This design was run with a modified .lib file in place of the original IHP SG13G2 PDK's. Gate delays, capacitances and power were changed (see the excerpt below), so these are not the results of the original IHP SG13G2. The PDK's .lef, .gds and wire RC files are unchanged.

$ cat src/rtl/config.vh
// Build configuration for match_collect: frame geometry and score width.
// Define CFG_MATCH_THRESH_EN to add the match_thr input and res_hit output.
`ifndef MATCH_COLLECT_CONFIG_VH
`define MATCH_COLLECT_CONFIG_VH

`ifndef CFG_IMG_VEC_NUM
`define CFG_IMG_VEC_NUM 2
`endif

`ifndef CFG_LIB_VEC_NUM
`define CFG_LIB_VEC_NUM 4
`endif

`ifndef CFG_SCORE_W
`define CFG_SCORE_W 16
`endif

`endif

$ cat src/rtl/match_collect_pkg.sv
// Shared constants and helpers for the match_collect block.
`include "config.vh"

package match_collect_pkg;

   localparam int unsigned DEF_SCORE_W = `CFG_SCORE_W;

   // Index width that stays legal for a loop length of 1.
   function automatic int unsigned idx_w(input int unsigned n);
      return (n > 1) ? $clog2(n) : 1;
   endfunction

endpackage

$ cat src/rtl/match_collect_res_fifo2.sv
// Two-entry result FIFO with first-word-fall-through head; parameterised by data width.
module res_fifo2 #(
   parameter int unsigned WIDTH = 8
) (
   input  logic             clk,
   input  logic             rst_n,
   input  logic             push,
   input  logic [WIDTH-1:0] push_data,
   input  logic             pop,
   output logic             full,
   output logic             valid,
   output logic [WIDTH-1:0] head
);

   logic [WIDTH-1:0] mem [2];
   logic             wr_ptr;
   logic             rd_ptr;
   logic [1:0]       count;
   logic             push_ok;
   logic             pop_ok;

   assign full    = (count == 2'd2);
   assign valid   = (count != 2'd0);
   assign push_ok = push && !full;
   assign pop_ok  = pop && valid;
   assign head    = mem[rd_ptr];

   always_ff @(posedge clk or negedge rst_n) begin
      if (!rst_n) begin
         wr_ptr <= 1'b0;
         rd_ptr <= 1'b0;
         count  <= 2'd0;
      end else begin
         if (push_ok) wr_ptr <= ~wr_ptr;
         if (pop_ok)  rd_ptr <= ~rd_ptr;
         case ({push_ok, pop_ok})
            2'b10:   count <= count + 2'd1;
            2'b01:   count <= count - 2'd1;
            default: count <= count;
         endcase
      end
   end

   // NOTE: storage is not reset; count gates every read, so stale data is never visible.
   always_ff @(posedge clk) begin
      if (push_ok) mem[wr_ptr] <= push_data;
   end

endmodule

$ cat src/rtl/match_collect.sv
// Collects per-line best matches from a score stream into a 2-entry result FIFO.
// Optional threshold hit flag is enabled by defining CFG_MATCH_THRESH_EN.
`include "config.vh"

module match_collect
   import match_collect_pkg::*;
#(
   parameter int unsigned IMG_VEC_N = `CFG_IMG_VEC_NUM,
   parameter int unsigned LIB_VEC_N = `CFG_LIB_VEC_NUM,
   parameter int unsigned SCORE_W   = DEF_SCORE_W
) (
   input  logic                           clk,
   input  logic                           rst_n,
   input  logic                           in_valid,
   output logic                           in_ready,
   input  logic [SCORE_W-1:0]             in_score,
   input  logic                           in_linefeed,
`ifdef CFG_MATCH_THRESH_EN
   input  logic [SCORE_W-1:0]             match_thr,
   output logic                           res_hit,
`endif
   output logic                           res_valid,
   input  logic                           res_ready,
   output logic [idx_w(IMG_VEC_N)-1:0]    res_img_idx,
   output logic [idx_w(LIB_VEC_N)-1:0]    res_lib_idx,
   output logic [SCORE_W-1:0]             res_score,
   output logic                           done,
   output logic                           err
);

   localparam int unsigned IMG_W = idx_w(IMG_VEC_N);
   localparam int unsigned LIB_W = idx_w(LIB_VEC_N);
`ifdef CFG_MATCH_THRESH_EN
   localparam int unsigned HIT_W = 1;
`else
   localparam int unsigned HIT_W = 0;
`endif
   localparam int unsigned ENTRY_W = HIT_W + IMG_W + LIB_W + SCORE_W;

   logic [LIB_W-1:0]   lib_cnt;
   logic [IMG_W-1:0]   img_cnt;
   logic [LIB_W-1:0]   idx;
   logic [SCORE_W-1:0] max_score;
   logic [LIB_W-1:0]   line_idx;
   logic [SCORE_W-1:0] line_max;
   logic               accept;
   logic               is_last;
   logic               push;
   logic               pop;
   logic               fifo_full;
   logic [ENTRY_W-1:0] push_data;
   logic [ENTRY_W-1:0] head;

   assign in_ready = !fifo_full;
   assign accept   = in_valid && in_ready;
   assign is_last  = (lib_cnt == LIB_W'(LIB_VEC_N - 1));
   assign push     = accept && is_last;
   assign pop      = res_valid && res_ready;
   assign done     = pop && (res_img_idx == IMG_W'(IMG_VEC_N - 1));

   // Strictly-greater compare keeps the lowest index on ties; first beat of a line always loads.
   // NOTE: every output of a combinational block gets a default first so no latch is inferred.
   always_comb begin
      line_max = max_score;
      line_idx = idx;
      if (lib_cnt == '0 || in_score > max_score) begin
         line_max = in_score;
         line_idx = lib_cnt;
      end
   end

   // NOTE: sequential state uses non-blocking assignments so all registers update together.
   always_ff @(posedge clk or negedge rst_n) begin
      if (!rst_n) begin
         lib_cnt   <= '0;
         img_cnt   <= '0;
         idx       <= '0;
         max_score <= '0;
         err       <= 1'b0;
      end else if (accept) begin
         max_score <= line_max;
         idx       <= line_idx;
         if (in_linefeed != is_last) err <= 1'b1;
         if (is_last) begin
            lib_cnt <= '0;
            img_cnt <= (img_cnt == IMG_W'(IMG_VEC_N - 1)) ? '0 : img_cnt + IMG_W'(1);
         end else begin
            lib_cnt <= lib_cnt + LIB_W'(1);
         end
      end
   end

`ifdef CFG_MATCH_THRESH_EN
   assign push_data = {(line_max >= match_thr), img_cnt, line_idx, line_max};
   assign {res_hit, res_img_idx, res_lib_idx, res_score} = head;
`else
   // Without a threshold every result counts as a hit, so no flag is stored.
   assign push_data = {img_cnt, line_idx, line_max};
   assign {res_img_idx, res_lib_idx, res_score} = head;
`endif

   res_fifo2 #(
      .WIDTH(ENTRY_W)
   ) u_fifo (
      .clk       (clk),
      .rst_n     (rst_n),
      .push      (push),
      .push_data (push_data),
      .pop       (pop),
      .full      (fifo_full),
      .valid     (res_valid),
      .head      (head)
   );

endmodule
$ cat config.mk
export PLATFORM = ihp-sg13g2
export DESIGN_NAME = match_collect
export DESIGN_NICKNAME = d
export VERILOG_FILES = /design/src/rtl/match_collect_pkg.sv /design/src/rtl/match_collect_res_fifo2.sv /design/src/rtl/match_collect.sv
export VERILOG_INCLUDE_DIRS = /design/src /design/src/rtl
export SDC_FILE = /design/constraint.sdc
export NUM_CORES = 1
export LEC_CHECK = 0
export BUFFER_PORTS_ARGS = -buffer_cell sg13g2_buf_4
export CAP_MARGIN = 15
export CORE_ASPECT_RATIO = 0.75
export CORE_UTILIZATION = 44
export DETAILED_ROUTE_END_ITERATION = 7
export LIB_FILES = /design/modified/sg13g2_stdcell_typ_1p20V_25C.lib
export PLACE_DENSITY_LB_ADDON = 0.05
export SYNTH_ARGS = -nofsm -noshare
export SYNTH_HDL_FRONTEND = slang
export SYNTH_SLANG_ARGS = --single-unit
$ cat constraint.sdc
create_clock -name clk -period 1.3 [get_ports clk]
set_input_delay 0.13 -clock clk [delete_from_list [all_inputs] [get_ports clk]]
set_output_delay 0.13 -clock clk [all_outputs]
set_load 0.05 [all_outputs]
$ cat ihp-sg13g2_excerpts/config.mk
# From ihp-sg13g2/config.mk (excerpt)
# The design's config.mk overrides what is set with ?=.
export DONT_USE_CELLS += \
sg13g2_lgcp_1 \
sg13g2_sighold \
sg13g2_slgcp_1 \
sg13g2_dfrbp_2
export MIN_ROUTING_LAYER    ?= Metal2
export MAX_ROUTING_LAYER    ?= Metal5
$ cat ihp-sg13g2_excerpts/tech.lef
# From ihp-sg13g2/lef/sg13g2_tech.lef (excerpt)
LAYER Metal2
  TYPE ROUTING ;
  DIRECTION VERTICAL ;
  PITCH 0.48 ;
  WIDTH 0.20 ;
END Metal2
LAYER Metal3
  TYPE ROUTING ;
  DIRECTION HORIZONTAL ;
  PITCH 0.42 ;
  WIDTH 0.20 ;
END Metal3
LAYER Metal4
  TYPE ROUTING ;
  DIRECTION VERTICAL ;
  PITCH 0.48 ;
  WIDTH 0.20 ;
END Metal4
LAYER Metal5
  TYPE ROUTING ;
  DIRECTION HORIZONTAL ;
  PITCH 0.42 ;
  WIDTH 0.20 ;
END Metal5
# From ihp-sg13g2/lef/sg13g2_stdcell.lef (excerpt)
SITE CoreSite
  CLASS CORE ;
  SIZE 0.48 BY 3.78 ;
END CoreSite
$ cat ihp-sg13g2_excerpts/setRC.tcl
# From ihp-sg13g2/setRC.tcl (excerpt)
# kohm/um and pF/um, for estimates until the routed wires are extracted.
set_layer_rc -layer Metal2 -resistance 2.53519E-03 -capacitance 1.69121E-04
set_layer_rc -layer Metal3 -resistance 1.54329E-03 -capacitance 1.82832E-04
set_layer_rc -layer Metal4 -resistance 6.31424E-04 -capacitance 1.66454E-04
set_layer_rc -layer Metal5 -resistance 6.84051E-04 -capacitance 8.57431E-05
set_wire_rc -signal -resistance 2.07259E-03 -capacitance 1.73072E-04
set_wire_rc -clock -resistance 2.48603E-03 -capacitance 1.44812E-04
$ cat ihp-sg13g2_excerpts/modified/cells.lib
/* Modified .lib (not the original IHP SG13G2 values) */
/* An excerpt, not the whole library; the values are the modified ones that the flow read. Cells:
   for some kinds of gate, the type with the most instances after synthesis (run 1). Some cells of
   the worst setup path after synthesis (run 1) are included. Delay tables are given for some arcs
   of that path, cut to the rows and columns near its slews and loads. Of an arc's conditions, only
   those that set its delay on the path are kept. The other tables are samples, cut to their first
   index points. Everything else is left out. */
/* /design/modified/sg13g2_stdcell_typ_1p20V_25C.lib (modified) */
library (sg13g2_stdcell_typ_1p20V_25C) {
  delay_model : table_lookup;
  capacitive_load_unit (1,pf);
  leakage_power_unit : "1pW";
  time_unit : "1ns";
  voltage_unit : "1V";
  input_threshold_pct_fall : 50;
  input_threshold_pct_rise : 50;
  nom_voltage : 1.2;
  output_threshold_pct_fall : 50;
  output_threshold_pct_rise : 50;
  slew_lower_threshold_pct_fall : 20;
  slew_lower_threshold_pct_rise : 20;
  slew_upper_threshold_pct_fall : 80;
  slew_upper_threshold_pct_rise : 80;
  power_lut_template (POWER_7x7ds1) {
    variable_1 : input_transition_time;
    variable_2 : total_output_net_capacitance;
  }
  lu_table_template (TIMING_DELAY_7x7ds1) {
    variable_1 : input_net_transition;
    variable_2 : total_output_net_capacitance;
  }
  power_lut_template (passive_POWER_7x1ds1) {
    variable_1 : input_transition_time;
  }
  cell (sg13g2_a21oi_1) {
    area : 9.072;
    cell_leakage_power : 92.7264;
    pin (Y) {
      direction : "output";
      function : "!((A1*A2)+B1)";
      timing () {
        related_pin : "A1";
        timing_sense : negative_unate;
        timing_type : combinational;
        cell_rise (TIMING_DELAY_7x7ds1) {
          index_1 ("0.0186, 0.0966, 0.174");
          index_2 ("0.001, 0.0234");
          values ( \
            "0.0351826, 0.134027", \
            "0.0544859, 0.158371", \
            "0.0650524, 0.178839" \
          );
        }
      }
    }
    pin (A1) {
      direction : "input";
      capacitance : 0.00280295;
      rise_capacitance : 0.00277691;
      fall_capacitance : 0.00282899;
    }
    pin (A2) {
      direction : "input";
      capacitance : 0.00283603;
      rise_capacitance : 0.00287911;
      fall_capacitance : 0.00279294;
    }
    pin (B1) {
      direction : "input";
      capacitance : 0.00267681;
      rise_capacitance : 0.00274238;
      fall_capacitance : 0.00261124;
    }
  }
  cell (sg13g2_and2_1) {
    area : 9.072;
    cell_leakage_power : 81.1899;
    pin (X) {
      direction : "output";
      function : "(A*B)";
      timing () {
        related_pin : "A";
        timing_sense : positive_unate;
        timing_type : combinational;
        cell_rise (TIMING_DELAY_7x7ds1) {
          index_1 ("0.0186, 0.0966");
          index_2 ("0.001, 0.0234, 0.039");
          values ( \
            "0.0556899, 0.113469, 0.150179", \
            "0.0827292, 0.141326, 0.177972" \
          );
        }
      }
    }
    pin (A) {
      direction : "input";
      capacitance : 0.00363586;
      rise_capacitance : 0.00363845;
      fall_capacitance : 0.00363326;
    }
    pin (B) {
      direction : "input";
      capacitance : 0.00362665;
      rise_capacitance : 0.00370298;
      fall_capacitance : 0.00355032;
    }
  }
  cell (sg13g2_buf_1) {
    area : 7.2576;
    cell_leakage_power : 54.0553;
    pin (X) {
      direction : "output";
      function : "A";
    }
    pin (A) {
      direction : "input";
      capacitance : 0.0028066;
      rise_capacitance : 0.00284299;
      fall_capacitance : 0.00277022;
    }
  }
  cell (sg13g2_buf_4) {
    area : 14.5152;
    pin (X) {
      direction : "output";
      function : "A";
      timing () {
        related_pin : "A";
        timing_sense : positive_unate;
        timing_type : combinational;
        cell_rise (TIMING_DELAY_7x7ds1) {
          index_1 ("0.0186, 0.0966");
          index_2 ("0.001, 0.0936, 0.156");
          values ( \
            "0.0701541, 0.145007, 0.188589", \
            "0.111436, 0.18746, 0.230816" \
          );
        }
      }
    }
    pin (A) {
      direction : "input";
      capacitance : 0.00459067;
      rise_capacitance : 0.00478541;
      fall_capacitance : 0.00439594;
    }
  }
  cell (sg13g2_dfrbpq_1) {
    area : 48.9888;
    cell_leakage_power : 408.413;
    pin (Q) {
      direction : "output";
      function : "IQ";
      timing () {
        related_pin : "CLK";
        timing_sense : non_unate;
        timing_type : rising_edge;
        cell_rise (TIMING_DELAY_7x7ds1) {
          index_1 ("0.0186, 0.0966, 0.174");
          index_2 ("0.001, 0.0234");
          values ( \
            "0.106292, 0.150658", \
            "0.13184, 0.176597", \
            "0.149295, 0.19397" \
          );
        }
      }
    }
    pin (CLK) {
      direction : "input";
      capacitance : 0.0026035;
      rise_capacitance : 0.00279119;
      fall_capacitance : 0.00238453;
      internal_power () {
        rise_power (passive_POWER_7x1ds1) {
          index_1 ("0.0186, 0.0966");
          values ( \
            "0.00905838, 0.00874161" \
          );
        }
      }
    }
    pin (D) {
      direction : "input";
      capacitance : 0.00133444;
      rise_capacitance : 0.00132496;
      fall_capacitance : 0.00134394;
    }
    pin (RESET_B) {
      direction : "input";
      capacitance : 0.00478146;
      rise_capacitance : 0.00479079;
      fall_capacitance : 0.00477368;
    }
    ff (IQ,IQN) {
      clear : "RESET_B'";
      clocked_on : "CLK";
      next_state : "D";
    }
  }
  cell (sg13g2_inv_1) {
    area : 5.4432;
    cell_leakage_power : 37.1719;
    pin (Y) {
      direction : "output";
      function : "!(A)";
      timing () {
        related_pin : "A";
        timing_sense : negative_unate;
        timing_type : combinational;
        cell_rise (TIMING_DELAY_7x7ds1) {
          index_1 ("0.0186, 0.0966, 0.174");
          index_2 ("0.001, 0.0234, 0.039");
          values ( \
            "0.0148066, 0.0611258, 0.0922586", \
            "0.02868, 0.0917129, 0.124086", \
            "0.0356107, 0.115942, 0.152091" \
          );
        }
      }
    }
    pin (A) {
      direction : "input";
      capacitance : 0.00346961;
      rise_capacitance : 0.00353223;
      fall_capacitance : 0.00340701;
    }
  }
  cell (sg13g2_mux2_1) {
    area : 18.144;
    cell_leakage_power : 236.485;
    pin (X) {
      direction : "output";
      function : "(!S*A0)+(S*A1)";
      timing () {
        related_pin : "A0";
        timing_sense : positive_unate;
        timing_type : combinational;
        cell_fall (TIMING_DELAY_7x7ds1) {
          index_1 ("0.0186, 0.0966");
          index_2 ("0.001, 0.0234");
          values ( \
            "0.0641424, 0.113267", \
            "0.0849968, 0.134841" \
          );
        }
      }
      internal_power () {
        related_pin : "S";
        rise_power (POWER_7x7ds1) {
          index_1 ("0.0186, 0.0966, 0.174");
          index_2 ("0.001, 0.0234, 0.039");
          values ( \
            "0.00934907, 0.00974109, 0.00976942", \
            "0.00925499, 0.00962713, 0.00968728", \
            "0.00922286, 0.00952207, 0.00958552" \
          );
        }
      }
    }
    pin (A0) {
      direction : "input";
      capacitance : 0.00258591;
      rise_capacitance : 0.0026254;
      fall_capacitance : 0.00254641;
    }
    pin (A1) {
      direction : "input";
      capacitance : 0.00268269;
      rise_capacitance : 0.00272202;
      fall_capacitance : 0.00264336;
    }
    pin (S) {
      direction : "input";
      capacitance : 0.00469679;
      rise_capacitance : 0.00473983;
      fall_capacitance : 0.00465375;
    }
  }
  cell (sg13g2_nand2b_1) {
    area : 9.072;
    cell_leakage_power : 57.8781;
    pin (Y) {
      direction : "output";
      function : "!(!A_N*B)";
    }
    pin (A_N) {
      direction : "input";
      capacitance : 0.00269062;
      rise_capacitance : 0.00272652;
      fall_capacitance : 0.00265471;
    }
    pin (B) {
      direction : "input";
      capacitance : 0.00363044;
      rise_capacitance : 0.00377245;
      fall_capacitance : 0.00348845;
    }
  }
  cell (sg13g2_nand4_1) {
    area : 10.8864;
    pin (Y) {
      direction : "output";
      function : "!(A*B*C*D)";
      timing () {
        related_pin : "C";
        timing_sense : negative_unate;
        timing_type : combinational;
        cell_fall (TIMING_DELAY_7x7ds1) {
          index_1 ("0.0966, 0.174");
          index_2 ("0.001, 0.0234");
          values ( \
            "0.0765332, 0.209584", \
            "0.089617, 0.228614" \
          );
        }
      }
    }
    pin (A) {
      direction : "input";
      capacitance : 0.00344524;
      rise_capacitance : 0.00348296;
      fall_capacitance : 0.0034075;
    }
    pin (B) {
      direction : "input";
      capacitance : 0.00361241;
      rise_capacitance : 0.00372838;
      fall_capacitance : 0.00349643;
    }
    pin (C) {
      direction : "input";
      capacitance : 0.00363488;
      rise_capacitance : 0.0037661;
      fall_capacitance : 0.00350366;
    }
    pin (D) {
      direction : "input";
      capacitance : 0.00359921;
      rise_capacitance : 0.00374552;
      fall_capacitance : 0.0034529;
    }
  }
  cell (sg13g2_nor2b_1) {
    area : 9.072;
    cell_leakage_power : 98.9961;
    pin (Y) {
      direction : "output";
      function : "!(A+!B_N)";
    }
    pin (A) {
      direction : "input";
      capacitance : 0.00368358;
      rise_capacitance : 0.0037767;
      fall_capacitance : 0.00359047;
    }
    pin (B_N) {
      direction : "input";
      capacitance : 0.00285507;
      rise_capacitance : 0.00289312;
      fall_capacitance : 0.00281703;
    }
  }
  cell (sg13g2_nor4_2) {
    area : 21.7728;
    pin (Y) {
      direction : "output";
      function : "!(A+B+C+D)";
      timing () {
        related_pin : "A";
        timing_sense : negative_unate;
        timing_type : combinational;
        cell_rise (TIMING_DELAY_7x7ds1) {
          index_1 ("0.0186, 0.0966, 0.174");
          index_2 ("0.001, 0.0468, 0.078");
          values ( \
            "0.083403, 0.289585, 0.42787", \
            "0.102495, 0.30909, 0.447871", \
            "0.114986, 0.32374, 0.462679" \
          );
        }
      }
    }
    pin (A) {
      direction : "input";
      capacitance : 0.00725619;
      rise_capacitance : 0.00717236;
      fall_capacitance : 0.00734;
    }
    pin (B) {
      direction : "input";
      capacitance : 0.00720362;
      rise_capacitance : 0.00718176;
      fall_capacitance : 0.00722547;
    }
    pin (C) {
      direction : "input";
      capacitance : 0.0071468;
      rise_capacitance : 0.00718219;
      fall_capacitance : 0.0071114;
    }
    pin (D) {
      direction : "input";
      capacitance : 0.0069728;
      rise_capacitance : 0.00720554;
      fall_capacitance : 0.00674007;
    }
  }
  cell (sg13g2_o21ai_1) {
    area : 9.072;
    cell_leakage_power : 55.7216;
    pin (Y) {
      direction : "output";
      function : "!((A1+A2)*B1)";
      timing () {
        related_pin : "A2";
        timing_sense : negative_unate;
        timing_type : combinational;
        cell_rise (TIMING_DELAY_7x7ds1) {
          index_1 ("0.0186, 0.0966, 0.174");
          index_2 ("0.001, 0.0234");
          values ( \
            "0.0479567, 0.177418", \
            "0.0720759, 0.206633", \
            "0.0890044, 0.235172" \
          );
        }
      }
    }
    pin (A1) {
      direction : "input";
      capacitance : 0.00310183;
      rise_capacitance : 0.00318705;
      fall_capacitance : 0.00301661;
    }
    pin (A2) {
      direction : "input";
      capacitance : 0.00307335;
      rise_capacitance : 0.00324534;
      fall_capacitance : 0.00290137;
    }
    pin (B1) {
      direction : "input";
      capacitance : 0.00295286;
      rise_capacitance : 0.00303565;
      fall_capacitance : 0.00287007;
    }
  }
  cell (sg13g2_or2_1) {
    area : 9.072;
    cell_leakage_power : 55.1496;
    pin (X) {
      direction : "output";
      function : "(A+B)";
      timing () {
        related_pin : "A";
        timing_sense : positive_unate;
        timing_type : combinational;
        cell_fall (TIMING_DELAY_7x7ds1) {
          index_1 ("0.0966, 0.174");
          index_2 ("0.001, 0.0234");
          values ( \
            "0.091566, 0.140669", \
            "0.106946, 0.157311" \
          );
        }
      }
    }
    pin (A) {
      direction : "input";
      capacitance : 0.00229594;
      rise_capacitance : 0.00228715;
      fall_capacitance : 0.00230472;
    }
    pin (B) {
      direction : "input";
      capacitance : 0.00213632;
      rise_capacitance : 0.00218453;
      fall_capacitance : 0.0020881;
    }
  }
  cell (sg13g2_tiehi) {
    area : 7.2576;
    cell_leakage_power : 36.001;
    pin (L_HI) {
      direction : "output";
      function : "1";
    }
  }
  cell (sg13g2_xnor2_1) {
    area : 14.5152;
    cell_leakage_power : 155.814;
    pin (Y) {
      direction : "output";
      function : "!(A^B)";
      internal_power () {
        related_pin : "B";
        rise_power (POWER_7x7ds1) {
          index_1 ("0.0186, 0.0966");
          index_2 ("0.001, 0.0234, 0.039");
          values ( \
            "0.0102615, 0.0102189, 0.00998606", \
            "0.00982654, 0.0100299, 0.00998048" \
          );
        }
      }
    }
    pin (A) {
      direction : "input";
      capacitance : 0.00573423;
      rise_capacitance : 0.00576808;
      fall_capacitance : 0.00570037;
    }
    pin (B) {
      direction : "input";
      capacitance : 0.00519008;
      rise_capacitance : 0.0052118;
      fall_capacitance : 0.00516835;
    }
  }
  cell (sg13g2_xor2_1) {
    area : 14.5152;
    pin (X) {
      direction : "output";
      function : "(A^B)";
      timing () {
        related_pin : "A";
        timing_sense : positive_unate;
        timing_type : combinational;
        when : "!B";
        cell_fall (TIMING_DELAY_7x7ds1) {
          index_1 ("0.0186, 0.0966");
          index_2 ("0.001, 0.0234");
          values ( \
            "0.0525941, 0.089514", \
            "0.0699492, 0.107477" \
          );
        }
      }
    }
    pin (A) {
      direction : "input";
      capacitance : 0.00586018;
      rise_capacitance : 0.00592992;
      fall_capacitance : 0.00579042;
    }
    pin (B) {
      direction : "input";
      capacitance : 0.00523832;
      rise_capacitance : 0.00532111;
      fall_capacitance : 0.00515554;
    }
  }
}
Results with the modified .lib:
The excerpt's cells in the synthesized netlist (run 1)
{"cell": "mux2_1", "n": 78, "total_area_um2": 1415.2}
{"cell": "dfrbpq_1", "n": 64, "total_area_um2": 3135.3}
{"cell": "xnor2_1", "n": 18, "total_area_um2": 261.3}
{"cell": "inv_1", "n": 17, "total_area_um2": 92.5}
{"cell": "o21ai_1", "n": 11, "total_area_um2": 99.8}
{"cell": "a21oi_1", "n": 10, "total_area_um2": 90.7}
{"cell": "nor2b_1", "n": 10, "total_area_um2": 90.7}
{"cell": "nand2b_1", "n": 9, "total_area_um2": 81.6}
{"cell": "buf_1", "n": 6, "total_area_um2": 43.5}
{"cell": "or2_1", "n": 5, "total_area_um2": 45.4}
{"cell": "nand4_1", "n": 4, "total_area_um2": 43.5}
{"cell": "buf_4", "n": 3, "total_area_um2": 43.5}
{"cell": "and2_1", "n": 3, "total_area_um2": 27.2}
{"cell": "nor4_2", "n": 2, "total_area_um2": 43.5}
{"cell": "xor2_1", "n": 1, "total_area_um2": 14.5}
{"cell": "tiehi", "n": 1, "total_area_um2": 7.3}
{"cell": "types not in the excerpt (13)", "n": 46, "total_area_um2": 564.1}
{"cell": "all cells", "n": 288, "total_area_um2": 6099.9}

Slew, load and delay along the worst setup path after synthesis (run 1)
Ideal clock, no wire load.
{"block": "synth_path_start", "kind": "input-to-reg", "port_arrival_ns": 0.1300}
{"cell": "xor2_1", "pins": "A->X", "edge_in_out": "fall->fall", "in_slew_ns": 0.0000, "fanout": 1, "output_load_pF": 0.0073, "arc_delay_ns": 0.0589, "t_out_ns": 0.1889}
{"cell": "nor4_2", "pins": "A->Y", "edge_in_out": "fall->rise", "in_slew_ns": 0.0400, "fanout": 4, "output_load_pF": 0.0129, "arc_delay_ns": 0.1424, "t_out_ns": 0.3312}
{"cell": "nand4_1", "pins": "C->Y", "edge_in_out": "rise->fall", "in_slew_ns": 0.1270, "fanout": 4, "output_load_pF": 0.0116, "arc_delay_ns": 0.1455, "t_out_ns": 0.4767}
{"cell": "or2_1", "pins": "A->X", "edge_in_out": "fall->fall", "in_slew_ns": 0.1213, "fanout": 2, "output_load_pF": 0.0065, "arc_delay_ns": 0.1085, "t_out_ns": 0.5853}
{"cell": "o21ai_1", "pins": "A2->Y", "edge_in_out": "fall->rise", "in_slew_ns": 0.0294, "fanout": 1, "output_load_pF": 0.0048, "arc_delay_ns": 0.0733, "t_out_ns": 0.6586}
{"cell": "buf_4", "pins": "A->X", "edge_in_out": "rise->rise", "in_slew_ns": 0.0709, "fanout": 7, "output_load_pF": 0.0499, "arc_delay_ns": 0.1378, "t_out_ns": 0.7964}
{"cell": "buf_16", "pins": "A->X", "edge_in_out": "rise->rise", "in_slew_ns": 0.0661, "fanout": 10, "output_load_pF": 0.0474, "arc_delay_ns": 0.0873, "t_out_ns": 0.8837}
{"cell": "mux2_1", "pins": "S->X", "edge_in_out": "rise->fall", "in_slew_ns": 0.0275, "fanout": 2, "output_load_pF": 0.0052, "arc_delay_ns": 0.1022, "t_out_ns": 0.9858}
{"cell": "mux2_1", "pins": "A0->X", "edge_in_out": "fall->fall", "in_slew_ns": 0.0275, "fanout": 1, "output_load_pF": 0.0013, "arc_delay_ns": 0.0673, "t_out_ns": 1.0531}
{"block": "synth_capture", "t_arrival_ns": 1.0531, "t_required_ns": 1.2199, "setup_slack_ns": 0.1668}

Results with the modified .lib:
==> run_results.csv, run 1 <==
group,metric,value,unit
die,coreArea,0.0133,mm²
critical_path,critical_path.max_fanout,8,
routing,dr.pass1.iters,4,
global_route,metal4_usage,0,%
final_layout,layout-drive-gt1-share,18.8,%
clock_network,cts.clk_slew.worst_paths,0.03,ns
logic_synthesis,syn_area,0.00610,mm²
routing,wirelength,10200,µm
placed_design,port_buffers,43,
die,rows,26,
power,peakVddDrop,7.30,mV
global_route,grt.busiest_layer,"Metal2",
critical_path,crit_type,"input pin to register",
sta,fmax,797,MHz
placed_design,dp_hpwl,7840,µm
logic_synthesis,synthTopCellsByCount,"mux2_1, dfrbpq_1, xnor2_1",
die,die_width,171,µm
critical_path,critical_path.endpoint_type,"register",
flow_run,drv_cap,0,
logic_synthesis,yosysMostFrequentCell,"mux2_1",
logic_synthesis,ys_seq_area_share,51.4,%
logic_synthesis,avgSynthCellArea,21.2,µm²
clock_network,cts_max_path_buffers,2,
sta,layout_min_cycle_time,1.26,ns
clock_network,htree_levels,4,
logic_synthesis,netlist.area_leader.share,51.4,%
hold_path,hp-class,"input pin to register",
global_route,grt.overflow.total,0,
logic_synthesis,yosysWarnings,1,
routing,drc,0,
critical_path,max_stage_delay,0.36,ns
sta,whs,0.0193,ns
critical_path,crit_arrival,1.53,ns
global_route,grt_pass1_wl,16400,µm
global_route,grt_antenna_before_repair,0,
logic_synthesis,synthFlopType,"dfrbpq_1",
final_layout,insertedDiodeCount,0,
die,tap_cells,0,
global_route,grt_pass1_vias,2579,
sta,report.final.slew_viol_count,0,
die,ios,44,
sta,worst_slew_pin_slew,0.256,ns
sta,period_share,96.6,%
die,dieArea,0.0234,mm²
critical_path,critical_path_buf_inv_count,3,
die,start_util,45.9,%
clock_network,cts_tree,"built",
routing,via_per_inst,5.57,
logic_synthesis,syn_inst,288,
clock_network,cts_buffers,17,
placed_design,place.gp.congestion,0.482,
critical_path,required,1.58,ns
placed_design,pre_cts_slack,0.0727,ns
power,powerDensity,1270,mW/mm²
logic_synthesis,yosysUniqueCellTypes,29,
critical_path,critPathSlowestCell,"dlygate4sd3_1",
final_layout,fin_nets,437,
sta,finalClockSkew,0.00220,ns
routing,ant_nets,0,
routing,vias,2307,
die,dieHeight,137,µm
critical_path,cp_cell_sequence,"dlygate4sd3_1 > buf_4 > xor2_1 > nor4_2 > nand4_1 > or2_1 > o21ai_1 > buf_2 > mux2_2 > mux2_1",
final_layout,fillers,683,
clock_network,post-cts-setup-buffer-count,0,
clock_network,clock_latency,0.35,ns
clock_network,clk_root_buffer_cell,"buf_4",
sta,drv_fanout,1,
sta,final.setup.worst_slack,0.0446,ns
routing,drt_iter0_markers,61,
run_status,violations,"fanout limit",
logic_synthesis,yosysTopAreaCell,"dfrbpq_1",
sta,slew_headroom,89.8,%
sta,finalSetupViolCount,0,
sta,rsz0062_at_grt,"yes",
run_status,status,"finished, violations left",
global_route,metal2_usage,13.2,%
final_layout,syn2layout_area_growth,26.7,%
logic_synthesis,ys_ff_latch,64,
logic_synthesis,synth_area_leaders,"dfrbpq_1, mux2_1, xnor2_1",
sta,final-hold-violation-count,0,
critical_path,crit_path_start_kind,"input pin",
clock_network,cts.sinks,64,
global_route,use_metal3,11.8,%
routing,wl_per_cell,24.6,µm
global_route,grt_max_degree,17,
power,p_leak,262,nW
global_route,grt.total_usage,6.26,%
critical_path,critPathTopFamily,"buffers and inverters",
-- report_power, final --
part / switching (mW) / internal (mW) / total [mW]
Clock: 0.560 / 1.30 / 1.86
Combinational: 1.91 / 2.31 / 4.23
Sequential: 0.449 / 3.28 / 3.72
Total: 2.92 / 6.89 / 9.81
-- layout make-up --
cell class / count / area [µm²] / area share [%]
timing repair buffer: 82 / 1100 / 14.3
multi-input combinational: 196 / 2730 / 35.3
tie: 38 / 276 / 3.57
inverter: 17 / 92.5 / 1.20
clock buffer: 17 / 392 / 5.07
sequential: 64 / 3140 / 40.6
-- cells in the final DEF (no fill, tap or decap), types with 3 or more instances in the layout --
cell type	count
dfrbpq_1	64
xnor2_1	18
buf_1	13
buf_4	46
nand2b_1	9
nand2_1	9
or2_1	5
mux2_1	78
buf_2	5
tiehi	38
nand4_1	4
a22oi_1	4
a21oi_1	10
dlygate4sd3_1	19
o21ai_1	11
a221oi_1	7
buf_8	16
mux2_2	7
and2_1	3
nor2b_1	10
nor2_1	9
inv_1	17
-- worst reg2reg max path, delay by kind of cell, from the launching register on --
| family | cells | stage delay (ns) |
|---|---|---|
| and+or+nand+nor | 3 | 0.40 |
| muxes | 2 | 0.22 |
| buffers and inverters | 1 | 0.17 |
| DFF | 1 | 0.14 |
| AOI/OAI and AO/OA | 1 | 0.09 |
| xor gates and xnor gates | 1 | 0.07 |
-- stage by stage --
step / utilization, % / instances / instance area [µm²] / setup TNS (ns) / total power, mW
6_report: 58.1 / 414 / 7730 / 0 / 9.81
3_5_place_dp: 52.8 / 378 / 7030 / 0 / 7.97
5_1_grt: 58.1 / 414 / 7730 / -0.0208 / 10.4
2_1_floorplan: - / 325 / 6370 / 0 / 6.76
3_3_place_gp: 52.8 / 378 / 7030 / 0 / 7.94
4_1_cts: 58.1 / 414 / 7730 / 0 / 9.92
-- worst paths after layout --
path	cells after the start	to	slack, ns	from
worst min-delay path	3	lib_cnt[0]	0.02	in_valid
min in group asynchronous	2	max_score[15]	0.32	rst_n
worst min register to register	1	img_cnt	0.19	img_cnt
worst max register to register	8	u_fifo.mem[1][3]	0.14	max_score[15]
worst max-delay path	10	u_fifo.mem[1][3]	0.04	in_score[15]
max in group asynchronous	3	max_score[13]	0.68	rst_n
-- routing by layer --
metal | vias up | share of wire [%] | wire length (µm)
Metal1 | 1280 | - | -
Metal2 | 1011 | 49 | 4990
Metal3 | 16 | 51 | 5160
Metal4 | 0 | 0.52 | 53
Metal5 | - | 0 | 0
-- sequential cells by signal, indices dropped and copies added (netlist names) --
register	flops
u_fifo.mem	38
max_score	16
idx	2
lib_cnt	2
u_fifo.count	2
err	1
img_cnt	1
u_fifo.rd_ptr	1
u_fifo.wr_ptr	1
-- cell families (layout without fill, tap and decap cells) --
kind of cell              after synthesis  in the layout  synth area share (%)
and+or+nand+nor                        59             59                  9.07
other                                   1             38                 0.119
xor gates and xnor gates               19             19                  4.52
AOI/OAI and AO/OA                      33             33                  5.71
muxes                                  85             85                  25.5
DFF                                    64             64                  51.4
buffers and inverters                  27            116                  3.69
-- what timing repair did --
action                                  4_1_cts  5_1_grt
gates resized for setup                       0        1
endpoints found under the hold margin        25        0
endpoints found under the setup margin        0        9
hold buffers                                 19        0
Power figures use the tool's default switching activity.
==> inputs of run 2 (changes only) <==
Settings changed: CTS_BUF_LIST from default to sg13g2_buf_8, CTS_CLUSTER_SIZE from default to 5, PLACE_DENSITY from default to 0.71, PLACE_DENSITY_LB_ADDON 0.05 to default.
Results with the modified .lib:
==> run 2 against run 1 <==
  * The run still ends with fanout limit unresolved
  * Critical path depth fell by 2
  * Critical endpoint is now u_fifo.mem[1][9]
  * Total power is 0.51% lower
  * Sequential cell count is the same
  * Largest power group unchanged
  * Clock power about the same
  * Clock-buffer cell count stayed put
  * Setup slack improved by 0.058 ns
  * Register-to-register slack worse by 0.04 ns
  * Clock skew is 0.0098 ns higher
==> run_results.csv, run 2 (synthesis results as in run 1) <==
group,metric,value,unit
clock_network,htree_levels,4,
die,die_width,171,µm
run_status,status,"finished, violations left",
die,dieArea,0.0234,mm²
clock_network,clk_root_buffer_cell,"buf_8",
clock_network,clock_latency,0.24,ns
routing,drc,0,
final_layout,largest_register_ffs,38,
sta,final-hold-violation-count,0,
sta,setup_total_negative_slack,0,ns
die,tap_cells,0,
global_route,grt.overflow.total,0,
clock_network,cts.clk_slew.worst_paths,0.03,ns
die,coreArea,0.0133,mm²
clock_network,cts_tree,"built",
routing,vias,2210,
die,rows,26,
flow_run,drv_cap,0,
final_layout,regMostFlops,"u_fifo.mem",
placed_design,dp_hpwl,7640,µm
critical_path,crit_arrival,1.36,ns
hold_path,hp-class,"input pin to register",
clock_network,cts.sinks,64,
clock_network,cts_max_path_buffers,2,
sta,report.final.slew_viol_count,0,
sta,slew_headroom,90.5,%
power,p_leak,271,nW
die,dieHeight,137,µm
run_status,violations,"fanout limit",
critical_path,required,1.46,ns
sta,rsz0062_at_grt,"no",
sta,period_share,92.1,%
clock_network,post-cts-setup-buffer-count,0,
placed_design,port_buffers,43,
die,ios,44,
sta,worst_slew_pin_slew,0.237,ns
power,powerDensity,1320,mW/mm²
global_route,grt_antenna_before_repair,0,
critical_path,critical_path.endpoint_type,"register",
placed_design,place.gp.congestion,0.474,
global_route,grt_pass1_vias,2427,
final_layout,final_util,55.8,%
power,peakVddDrop,13.6,mV
sta,fmax,835,MHz
final_layout,fin_nets,419,
final_layout,layout-drive-gt1-share,19.4,%
global_route,grt.total_usage,6.08,%
clock_network,cts_hold_buf,0,
power,total_power,9.77,mW
global_route,grt_max_degree,17,
sta,drv_fanout,1,
final_layout,fillers,702,
critical_path,crit_type,"register to register",
routing,ant_nets,0,
die,start_util,45.9,%
critical_path,critical_path.max_fanout,5,
global_route,grt_pass1_wl,15500,µm
final_layout,reg_top3,"u_fifo.mem x38, max_score x16",
routing,dr.pass1.iters,4,
final_layout,insertedDiodeCount,0,
routing,via_per_inst,5.58,
critical_path,crit_path_start_kind,"register",
final_layout,syn2layout_area_growth,21.7,%
clock_network,cts_buffers,17,
final_layout,final_common_cell,"mux2_1",
sta,finalSetupViolCount,0,
routing,wl_per_cell,24.8,µm
sta,finalClockSkew,0.0120,ns
sta,layout_min_cycle_time,1.20,ns
routing,wirelength,9830,µm
routing,drt_iter0_markers,74,
clock_network,cts_resized,0,
final_layout,final_cell_mix,"mux2_1, dfrbpq_1, buf_4, tiehi, xnor2_1",
## run 2: cell types whose count changed in the layout (fill, tap and decap cells not counted), sizes merged
cell         before  now
buf              80   81
dlygate4sd3      19    0
## run 2: path summary, 6_finish.rpt
path / from / slack [ns] / depth (start not counted) / to
hold / removal: res_ready / 0.03 / 2 / u_fifo.count[1]
max in group asynchronous: rst_n / 0.95 / 2 / max_score[7]
setup / recovery: max_score[15] / 0.10 / 8 / u_fifo.mem[1][9]
hold reg to reg: img_cnt / 0.19 / 1 / img_cnt
min in group asynchronous: rst_n / 0.07 / 1 / idx[1]
setup reg to reg: max_score[15] / 0.10 / 8 / u_fifo.mem[1][9]
## run 2: where the power goes
part	internal, mW	switching (mW)
clock	1.33	0.543
combinational	2.27	1.90
sequential	3.28	0.448
total	6.87	2.89
## run 2: worst max-delay path: stages (launching register included)
cell and delay [ns]:
dfrbpq_1 0.14, xor2_1 0.07, nor4_2 0.16, nand4_1 0.12, or2_1 0.11, o21ai_1 0.12
buf_1 0.19, mux2_1 0.14, mux2_1 0.07
## run 2: area by class of cell
cell class / count / area [µm²] / share of cell area, %
Inverter: 17 / 92.5 / 1.25
Sequential cell: 64 / 3140 / 42.2
Clock buffer: 17 / 401 / 5.40
Timing Repair Buffer: 64 / 787 / 10.6
Multi-Input combinational cell: 196 / 2730 / 36.8
Tie cell: 38 / 276 / 3.71
## run 2: routing by layer
| metal | wire length, µm | track usage (%) | vias to the layer above |
|---|---|---|---|
| Metal1 | - | - | 1240 |
| Metal2 | 5240 | 14.2 | 960 |
| Metal3 | 4570 | 10.4 | 10 |
| Metal4 | 24 | 0 | 0 |
| Metal5 | 0 | 0 | - |
## run 2: per-stage QoR
step                cell area, µm²  cells  setup slack, ns  hold WS (ns)
floorplan                     6370    325            0.167         0.173
global placement              7010    377           0.0736         0.180
detailed placement            7010    377           0.0454         0.191
CTS                           7410    394            0.106        0.0192
global route                  7420    396           0.0205      0.000282
finish                        7420    396            0.102        0.0312
==> inputs of run 3 (changes only) <==
Settings changed: RECOVER_POWER from default to 100.
Results with the modified .lib:
==> run 3 against run 2 <==
  * The flow still finishes with violations (fanout limit)
  * Sequential cell count is the same
  * Sequential share of layout area grew 0.99 points
  * Wire length shrank 0.11%
  * First-iteration DRC count grew 5.4%
  * Clock-buffer cell count is the same
  * Critical path type unchanged
  * Largest cell class unchanged
  * Largest power group unchanged
==> run_results.csv, run 3 (synthesis results as in run 1) <==
group,metric,value,unit
critical_path,critical_path.endpoint_type,"register",
run_status,status,"finished, violations left",
die,die_width,171,µm
sta,period_share,92.3,%
sta,fmax,833,MHz
routing,ant_nets,0,
routing,wl_per_cell,24.8,µm
clock_network,htree_levels,4,
critical_path,max_stage_delay,0.19,ns
run_status,violations,"fanout limit",
global_route,grt_max_degree,17,
die,rows,26,
die,dieArea,0.0234,mm²
critical_path,critical_path_buf_inv_count,1,
sta,drv_fanout,1,
sta,layout_min_cycle_time,1.20,ns
clock_network,clock_latency,0.24,ns
sta,finalClockSkew,0.0117,ns
routing,wirelength,9820,µm
critical_path,crit_type,"register to register",
die,start_util,45.9,%
final_layout,syn2layout_area_growth,18.9,%
critical_path,required,1.46,ns
hold_path,min_path_cells,2,
sta,setup_total_negative_slack,0,ns
final_layout,regMostFlops,"u_fifo.mem",
final_layout,reg_top3,"u_fifo.mem x38, max_score x16",
critical_path,crit_arrival,1.36,ns
global_route,grt_pass1_wl,15500,µm
die,tap_cells,0,
clock_network,cts_max_path_buffers,2,
critical_path,crit_top_cell,"mux2_1",
sta,finalSetupViolCount,0,
power,total_power,9.35,mW
critical_path,critPathSlowestCell,"buf_1",
placed_design,port_buffers,43,
power,powerDensity,1290,mW/mm²
die,ios,44,
placed_design,dp_hpwl,7640,µm
routing,via_per_inst,5.66,
sta,rsz0062_at_grt,"no",
routing,drc,0,
placed_design,place.gp.congestion,0.474,
power,p_leak,274,nW
sta,report.final.slew_viol_count,0,
sta,final.setup.worst_slack,0.100,ns
die,dieHeight,137,µm
critical_path,crit_path_start_kind,"register",
final_layout,insertedDiodeCount,0,
routing,dr.pass1.iters,4,
clock_network,cts_buffers,17,
clock_network,cts.sinks,64,
clock_network,clk_root_buffer_cell,"buf_8",
global_route,grt.total_usage,6.08,%
critical_path,critPathTopFamily,"simple AND/OR/NAND/NOR gates",
clock_network,cts.clk_slew.worst_paths,0.03,ns
critical_path,cp_cell_sequence,"xor2_1 > nor4_2 > nand4_1 > or2_1 > o21ai_1 > buf_1 > mux2_1 > mux2_1",
sta,slew_headroom,90.0,%
critical_path,critical_path.max_fanout,5,
global_route,grt_pass1_vias,2427,
routing,vias,2242,
global_route,grt_antenna_before_repair,0,
die,coreArea,0.0133,mm²
clock_network,cts_tree,"built",
power,peakVddDrop,13.1,mV
final_layout,fin_nets,419,
routing,drt_iter0_markers,78,
sta,final-hold-violation-count,0,
final_layout,final_common_cell,"mux2_1",
clock_network,cts_resized,0,
hold_path,hp-class,"input pin to register",
final_layout,largest_register_ffs,38,
sta,worst_slew_pin_slew,0.250,ns
final_layout,layout-drive-gt1-share,13.4,%
flow_run,drv_cap,0,
critical_path,cp.depth,8,
critical_path,rr_worst_depth,8,
final_layout,final_cell_mix,"mux2_1, dfrbpq_1, buf_1, tiehi, buf_4",
global_route,grt.overflow.total,0,
placed_design,pre_cts_slack,0.0454,ns
## run 3: cell count changes in the layout (fill, tap and decap cells not counted)
cell	delta
buf_1	+23
buf_4	-23
nor2_1	+1
nor2_2	-1
## run 3: path summary, 6_finish.rpt
| kind | start | to | slack [ns] |
|---|---|---|---|
| max reg2reg | max_score[15] | u_fifo.mem[1][9] | 0.10 |
| max | max_score[15] | u_fifo.mem[1][9] | 0.10 |
| min reg2reg | u_fifo.wr_ptr | u_fifo.wr_ptr | 0.19 |
| min | res_ready | u_fifo.count[1] | 0.03 |
| min in group asynchronous | rst_n | idx[1] | 0.18 |
| max in group asynchronous | rst_n | max_score[7] | 0.83 |
## run 3: cell type report
class	count	area (µm²)
Inverter	17	92.5
Sequential cell	64	3140
Fill cell	723	6050
Clock buffer	17	401
Timing Repair Buffer	64	621
Multi-Input combinational cell	196	2730
Tie cell	38	276
## run 3: per-layer routing
layer   GRT usage, %  wire (µm)  vias to the layer above
Metal4             0         47                        4
Metal3          10.4       4550                       26
Metal2          14.2       5210                      969
Metal5             0          7                        -
Metal1             -          -                     1243
## run 3: repair_timing
| item | CTS | global route |
|---|---|---|
| setup buffers | 0 | 2 |
| setup endpoints to repair | 0 | 5 |
| hold buffers | 0 | 0 |
| endpoints found under the hold margin | 0 | 0 |
## run 3: through the flow
step           hold WS (ns)  utilization, %  cell area (µm²)  cells
3_5_place_dp          0.191            52.7             7010    377
2_1_floorplan         0.173               -             6370    325
4_1_cts              0.0192            55.7             7410    394
3_3_place_gp          0.180            52.7             7010    377
5_1_grt            0.000282            54.5             7250    396
6_report             0.0314            54.5             7250    396
## run 3: report_power, final
group          internal (mW)  switching (mW)  total, mW
sequential              3.28           0.447       3.73
combinational           1.88            1.87       3.75
clock                   1.33           0.543       1.87
total                   6.49            2.86       9.35
